### src/rtl/battery_pkg.sv
// Shared types and sizing helpers for the battery level monitor.
// State encodings are visible on the state output, so they are fixed explicitly.
package battery_pkg;

  typedef enum logic [1:0] {
    StNormal = 2'b00,
    StLow    = 2'b01,
    StEmpty  = 2'b10
  } batt_state_e;

  // Counter width able to hold values 0..n-1; never below one bit.
  function automatic int unsigned cnt_width(input int unsigned n);
    return (n <= 1) ? 1 : $clog2(n);
  endfunction

endpackage

### src/rtl/blink_generator.sv
// Square-wave generator for the low-battery LED: starts high on the rising
// edge of en, toggles every BLINK_DIV cycles, held low while en is low.
module blink_generator
  import battery_pkg::*;
#(
  parameter int unsigned BLINK_DIV = 8
) (
  input  logic clk,
  input  logic rst_n,
  input  logic en,
  output logic blink
);

  localparam int unsigned CntW = cnt_width(BLINK_DIV);

  logic [CntW-1:0] cnt_q, cnt_d;
  logic            blink_q, blink_d;
  logic            en_q;

  always_comb begin
    cnt_d   = cnt_q;
    blink_d = blink_q;
    if (!en) begin
      cnt_d   = '0;
      blink_d = 1'b0;
    end else if (!en_q) begin
      cnt_d   = '0;
      blink_d = 1'b1;
    end else if (cnt_q == CntW'(BLINK_DIV - 1)) begin
      cnt_d   = '0;
      blink_d = ~blink_q;
    end else begin
      cnt_d = cnt_q + CntW'(1);
    end
  end

  always_ff @(posedge clk or negedge rst_n) begin
    if (!rst_n) begin
      cnt_q   <= '0;
      blink_q <= 1'b0;
      en_q    <= 1'b0;
    end else begin
      cnt_q   <= cnt_d;
      blink_q <= blink_d;
      en_q    <= en;
    end
  end

  assign blink = blink_q;

endmodule

### src/rtl/battery_level_monitor.sv
// Classifies a battery level into NORMAL / LOW / EMPTY with hysteresis and a
// consecutive-sample debounce, driving the LEDs and a one-shot empty alarm.
module battery_level_monitor
  import battery_pkg::*;
#(
  parameter int unsigned WIDTH     = 4,
  parameter int unsigned EMPTY_TH  = 0,
  parameter int unsigned LOW_TH    = 3,
  parameter int unsigned HYST      = 1,
  parameter int unsigned DEBOUNCE  = 4,
  parameter int unsigned BLINK_DIV = 8
) (
  input  logic             clk,
  input  logic             rst_n,
  input  logic [WIDTH-1:0] level,
  output logic [1:0]       state,
  output logic             led_empty,
  output logic             led_low,
  output logic             alarm_pulse
);

  localparam int unsigned CntW = cnt_width(DEBOUNCE + 1);

  // One extra bit so threshold + HYST can never wrap.
  localparam logic [WIDTH:0] EmptyTh   = (WIDTH + 1)'(EMPTY_TH);
  localparam logic [WIDTH:0] LowTh     = (WIDTH + 1)'(LOW_TH);
  localparam logic [WIDTH:0] EmptyHyst = (WIDTH + 1)'(EMPTY_TH + HYST);
  localparam logic [WIDTH:0] LowHyst   = (WIDTH + 1)'(LOW_TH + HYST);

  logic [WIDTH:0]  lvl;
  batt_state_e     state_q, state_d, cand_q, cand_d, target;
  logic [CntW-1:0] cnt_q, cnt_d, cnt_inc;
  logic            led_empty_q, alarm_q;

  assign lvl = {1'b0, level};

  always_comb begin
    target = state_q;
    case (state_q)
      StNormal: begin
        if (lvl <= EmptyTh)    target = StEmpty;
        else if (lvl <= LowTh) target = StLow;
        else                   target = StNormal;
      end
      StLow: begin
        if (lvl <= EmptyTh)      target = StEmpty;
        else if (lvl > LowHyst)  target = StNormal;
        else                     target = StLow;
      end
      StEmpty: begin
        if (lvl > LowHyst)        target = StNormal;
        else if (lvl > EmptyHyst) target = StLow;
        else                      target = StEmpty;
      end
      default: target = StNormal;
    endcase
  end

  // Counter never exceeds DEBOUNCE-1 while held, so the increment cannot overflow.
  always_comb begin
    state_d = state_q;
    cand_d  = cand_q;
    cnt_d   = cnt_q;
    cnt_inc = (target == cand_q) ? cnt_q + CntW'(1) : CntW'(1);
    if (target == state_q) begin
      cnt_d = '0;
    end else begin
      cand_d = target;
      if (cnt_inc == CntW'(DEBOUNCE)) begin
        state_d = target;
        cnt_d   = '0;
      end else begin
        cnt_d = cnt_inc;
      end
    end
  end

  always_ff @(posedge clk or negedge rst_n) begin
    if (!rst_n) begin
      state_q     <= StNormal;
      cand_q      <= StNormal;
      cnt_q       <= '0;
      led_empty_q <= 1'b0;
      alarm_q     <= 1'b0;
    end else begin
      state_q     <= state_d;
      cand_q      <= cand_d;
      cnt_q       <= cnt_d;
      led_empty_q <= (state_d == StEmpty);
      alarm_q     <= (state_d == StEmpty) && (state_q != StEmpty);
    end
  end

  // Fed from next state so led_low moves on the same edge as state.
  blink_generator #(
    .BLINK_DIV(BLINK_DIV)
  ) u_blink (
    .clk  (clk),
    .rst_n(rst_n),
    .en   (state_d == StLow),
    .blink(led_low)
  );

  always_comb begin
    state       = state_q;
    led_empty   = led_empty_q;
    alarm_pulse = alarm_q;
  end

endmodule
### config.mk
export PLATFORM = asap7
export DESIGN_NAME = battery_level_monitor
export DESIGN_NICKNAME = d
export VERILOG_FILES = /design/src/rtl/battery_pkg.sv /design/src/rtl/blink_generator.sv /design/src/rtl/battery_level_monitor.sv
export SDC_FILE = /design/constraint.sdc
export NUM_CORES = 1
export LEC_CHECK = 0
export ABC_AREA = 1
export BUFFER_PORTS_ARGS = -buffer_cell BUFx2_ASAP7_75t_R
export CORE_MARGIN = 1
export CORE_UTILIZATION = 32
export CORNER = BC
export CTS_CLUSTER_DIAMETER = 25
export DETAILED_ROUTE_END_ITERATION = 10
export SYNTH_ARGS = -nofsm -noshare
export SYNTH_HDL_FRONTEND = slang
export SYNTH_SLANG_ARGS = --single-unit
### constraint.sdc
# times in ps, capacitances in fF
create_clock -name clk -period 230 [get_ports clk]
set_input_delay 34.5 -clock clk [delete_from_list [all_inputs] [get_ports clk]]
set_output_delay 34.5 -clock clk [all_outputs]
set_load 5 [all_outputs]
==> results of run 1 <==
[worst max-delay path, cell delays in order, from the launching register on]
cell and delay [ps]:
DFFASRHQNx1 65, NOR2x2 22, NAND3x2 15, NAND2x2 13
XNOR2x1 19, AOI21x1 16, NAND3x1 15, NAND2x2 23
AND2x4 17
[through the flow]
stage          instance area, um2  std cells
2_1_floorplan               14.73        110
6_report                    16.96        171
5_1_grt                     16.96        171
4_1_cts                     16.96        171
3_3_place_gp                16.74        168
3_5_place_dp                16.74        168
[cell usage in the layout, fill, tap and decap left out, types with 2 or more instances in the layout]
| cell type | instances |
|---|---|
| BUFx2 | 13 |
| NOR3x1 | 6 |
| NAND3x1 | 3 |
| OAI21x1 | 9 |
| BUFx3 | 2 |
| NOR2x2 | 4 |
| AOI21x1 | 6 |
| DFFASRHQNx1 | 14 |
| AO21x1 | 4 |
| NAND2x2 | 2 |
| NAND2x1 | 4 |
| INVx1 | 17 |
| AND2x2 | 3 |
| AND3x1 | 2 |
| TIEHIx1 | 14 |
| NOR2x1 | 5 |
[per-layer routing]
layer	up-vias	global-route usage [%]
M7	-	0
M6	0	0
M5	0	1.311
M4	7	1.198
M3	29	7.634
M2	474	8.510
M1	346	-
[cell families after synthesis]
kind of cell | count (synthesis) | synth area share (%)
AND/OR/NAND/NOR | 35 | 31.62
flip-flops | 14 | 37.49
AO/OA/AOI/OAI | 23 | 18.74
other | 1 | 0.3090
buffers and inverters | 22 | 9.372
XOR/XNOR | 2 | 2.472
[state kept, by name, indices dropped and copies added (netlist names)]
signal,flops
cnt_q,3
u_blink.en_q,1
u_blink.cnt_q,3
state,2
u_blink.blink,1
cand_q,2
alarm_pulse,1
led_empty,1
[final cells by class]
class / count / area (um2)
Multi-Input combinational cell: 60 / 7.480
Tap cell: 48 / 1.400
Inverter: 20 / 1.035
Tie cell: 14 / 0.6124
Clock buffer: 3 / 0.2187
Sequential cell: 14 / 5.307
Fill cell: 209 / 25.73
Timing Repair Buffer: 12 / 0.9040
[worst min path at each step]
| stage | end | slack, ps |
|---|---|---|
| detailed placement | cnt_q[2] | 39 |
| CTS | cnt_q[2] | 7 |
| floorplan | alarm_pulse | 18 |
| global route | cnt_q[1] | 6 |
| global placement | cnt_q[2] | 39 |
| finish | cnt_q[2] | 6 |
[report_power, final]
group          leakage, nW  switching [mW]  internal, mW
combinational         5.80           0.197         0.118
sequential            1.46          0.0318         0.111
clock                0.130          0.0271        0.0177
==> metrics.cfg, run 1 <==
[yosys]
synth_area_um2 = 14.16
synth_area_leaders = DFFASRHQNx1 37%, OAI21x1 7.4%, NOR3x1 6.8%
ys_seq_area_share_pct = 37.49
async_flop_share_pct = 100.0
yosys-top-cells-count = 17 x INVx1, 14 x DFFASRHQNx1, 9 x OAI21x1
synthDistinctLibCells = 30
synthCells = 97
synth_seq_cells = 14
post-synth-top-count-cell = INVx1
yosysWarnings = 1
synth_top_area_share_pct = 37.49
yosys_most_used_dff = DFFASRHQNx1
synth_area_per_cell_um2 = 0.1459
yosys.area.top_type = DFFASRHQNx1

[power_and_ir_drop]
total_power_uw = 503.5
peakVddDrop_v = 0.004490
p_leak_nw = 7.395
powerDensity_nw_per_um2 = 29690

[cells_and_area]
drive_gt1_share_pct = 25.20
nNetsFinal = 131
syn_to_final_growth_pct = 19.77
diodes = 0
final_util_pct = 39.72

[sta]
setup_slack_ps = 11.90
slew_viol_final = 0
finalHoldViolCount = 0
period_share_pct = 94.83
tightest_slew_ps = 57.06
finalClockSkew_ps = 1.576
finalCriticalPeriod_ps = 218.1
finalSetupViolations = 0
timing.fmax_ghz = 4.585
tns_ps = 0
rsz0062_at_grt = no
relSlewSlack_pct = 82.17
holdWs_ps = 6.447

[route]
avgViaCountPerCell = 5.006
routedLengthm2_um = 84
num_vias = 856
drt-total-wl_um = 205
antenna_left = 0
first_pass_iters = 2
wl_m3_um = 102
drc_errors = 0
drt_iter0_drc = 27
wl_per_cell_um = 1.199
routed.top_layer = M5
wl_m4_um = 12

[setup_path]
endpoint_kind = register
worstSetupEndpoint = led_empty
critPathArrivalTime_ps = 237
r2r_slack_ps = 12
cp-start-kind = register
reg2reg_depth = 8
worstPathMaxFanout = 7
crit_start = state[1]
reg2reg_from = state[1]
r2r_end = led_empty
critPathKind = reg -> reg
cp.required_ps = 249

[clock_tree]
clkTransAtPathRegs_ps = 17
cts_hold_buffers = 0
cts_tree = built
clk_latency_ps = 30
cts-resized-gates = 0
cts_made_buffers = 3
cts.sinks = 14
cts-root-buf = BUFx2
postCtsSetupBuffers = 0
clock_path_buffers = 2
htreeDepth = 1

[floorplanning]
start_util_pct = 33.16
core_region_area_um2 = 42.69
dieHeight_um = 8.651
io_pins = 11
fp.dieW_um = 8.651
dieArea_um2 = 74.84
core.rowCount = 24

[min_path]
hold_class = in -> async

[place]
place_ws_ps = 12.61
numPortBuffers = 10
gp_congestion = 0.4869
dp_hpwl_um = 174

[global_route]
grt_pass1_vias = 848
grt_pass1_wl_um = 368
overflow = 0
grt_util_all_layers_pct = 3.842
grt_start_max_net_pins = 15

[outcome]
outcome = completed

[job]
drv_cap = 0

(Power assumes the default switching activity.)
==> run 2: changes to the inputs <==
- BUFFER_PORTS_ARGS: -buffer_cell BUFx2_ASAP7_75t_R -> -buffer_cell BUFx4_ASAP7_75t_R
==> run 2 against run 1 <==
Compared with the run above: register-to-register slack barely moved; maximum frequency decreased by 0.23%; clock skew increased by 0.36 ps; sequential share of layout area decreased by 0.53 points; combinational power up 3%; cell area rose by 1.7%; cell count stayed put; non-clock buffer count is the same; routed wire length is 0.98% lower; global-route usage is 0.17 points lower; critical path depth is the same; clock power down 1%; largest cell class unchanged; highest routed layer unchanged.
==> metrics.cfg, run 2 (same netlist as run 1, synthesis figures left out) <==
[power_and_ir_drop]
peakVddDrop_v = 0.004326
p_leak_nw = 7.725
pwr-share-seq_pct = 28.1
p_sw_uw = 255.3
pwr-share-comb_pct = 63.2
total_power_uw = 510.8
internal-power_uw = 255.5
powerDensity_nw_per_um2 = 29610
p_clk_share_pct = 8.7
switching_share_pct = 49.98

[setup_path]
worst-path-buf-inv = 0
r2r_slack_ps = 11
cp-start-kind = register
slowest_delay_ps = 65
critPathKind = reg -> reg
critPathArrivalTime_ps = 237
cp_top_family = simple AND/OR/NAND/NOR gates
crit_path_frequent_cell = NAND2x2
path_cells = NOR2x2, NAND3x2, NAND2x2, XNOR2x1, AOI21x1, NAND3x1, NAND2x2, AND2x4
cp.required_ps = 249
endpoint_kind = register
worstPathMaxFanout = 7
cp_slowest_cell = DFFASRHQNx1

[floorplanning]
dieArea_um2 = 74.84
core.rowCount = 24
io_pins = 11
core_region_area_um2 = 42.69
fp.dieW_um = 8.651
dieHeight_um = 8.651
start_util_pct = 33.16

[sta]
slew_viol_final = 0
tightest_slew_ps = 57.44
tns_ps = 0
relSlewSlack_pct = 82.05
finalClockSkew_ps = 1.932
finalHoldViolCount = 0
finalCriticalPeriod_ps = 218.6
timing.fmax_ghz = 4.574
period_share_pct = 95.05
finalSetupViolations = 0
rsz0062_at_grt = no

[cells_and_area]
diodes = 0
final_cells = 171
syn_to_final_growth_pct = 21.83
largest_registers = cnt_q x3, u_blink.cnt_q x3
layout_commonest_cell = INVx1
nNetsFinal = 131
drive_gt1_share_pct = 25.20
layout_common_cells = 17 x INVx1, 14 x DFFASRHQNx1, 14 x TIEHIx1, 10 x BUFx4, 9 x OAI21x1

[route]
routedLengthm2_um = 85
wl_m3_um = 97
wl_m4_um = 14
wl_per_cell_um = 1.187
drt_iter0_drc = 3
num_vias = 869
drt-total-wl_um = 203
antenna_left = 0
drc_errors = 0
first_pass_iters = 2
avgViaCountPerCell = 5.082

[clock_tree]
clk_latency_ps = 30
htreeDepth = 1
cts_made_buffers = 3
cts-resized-gates = 0
postCtsSetupBuffers = 0
cts_hold_buffers = 0
clock_path_buffers = 2
cts_tree = built
cts-root-buf = BUFx2
cts.sinks = 14
clkTransAtPathRegs_ps = 17

[outcome]
outcome = completed

[global_route]
grt_pass1_wl_um = 360
grt_start_max_net_pins = 15
grt_pass1_vias = 827
overflow = 0
grt_util_all_layers_pct = 3.668

[place]
dp_hpwl_um = 171.5
dp.cells = 168
gp_congestion = 0.4859
numPortBuffers = 10

[min_path]
hold_class = in -> async

[job]
drv_cap = 0

-- run 2: power by group through the flow --
stage | clock network [mW] | logic [mW] | registers [mW]
2_1_floorplan | 0 | 0.290 | 0.137
3_3_place_gp | 0 | 0.324 | 0.145
3_5_place_dp | 0 | 0.325 | 0.146
4_1_cts | 0.0471 | 0.326 | 0.144
5_1_grt | 0.0493 | 0.338 | 0.145
6_report | 0.0443 | 0.323 | 0.144
-- run 2: metal layers --
layer  global-route usage (%)  share of wire, %
M3                      6.921                48
M2                      8.702                42
M4                     0.9254               6.9
M5                      1.311               2.5
M7                          0                 0
M6                          0                 0
-- run 2: final timing paths --
path	start	endpoint	cells after the start
setup / recovery	state[1]	led_empty	8
hold / removal	rst_n	cnt_q[2]	1
setup reg to reg	state[1]	led_empty	8
hold reg to reg	cnt_q[2]	cnt_q[2]	1
max in group asynchronous	rst_n	state[1]	1
min in group clk	level[0]	cand_q[1]	4
-- run 2: cell type report --
cell class              count  area (um2)
tie cells                  14      0.6124
repair buffers             12       1.196
fillers                   231       25.44
well taps                  48       1.400
multi-input cells          60       7.480
clock buffers               3      0.2187
flip-flops and latches     14       5.307
inverters                  20       1.035
-- run 2: metrics by stage --
step | cell area, um2 | hold slack, ps | utilization [%] | setup WS [ps]
after floorplan | 14.73 | 17.60 | - | 27.46
after global placement | 17.03 | 43.89 | 39.89 | 16.03
after detailed placement | 17.03 | 43.94 | 39.89 | 12.62
after CTS | 17.25 | 2.948 | 40.40 | 11.15
after global routing | 17.25 | 2.886 | 40.40 | 3.742
final | 17.25 | 3.270 | 40.40 | 11.39
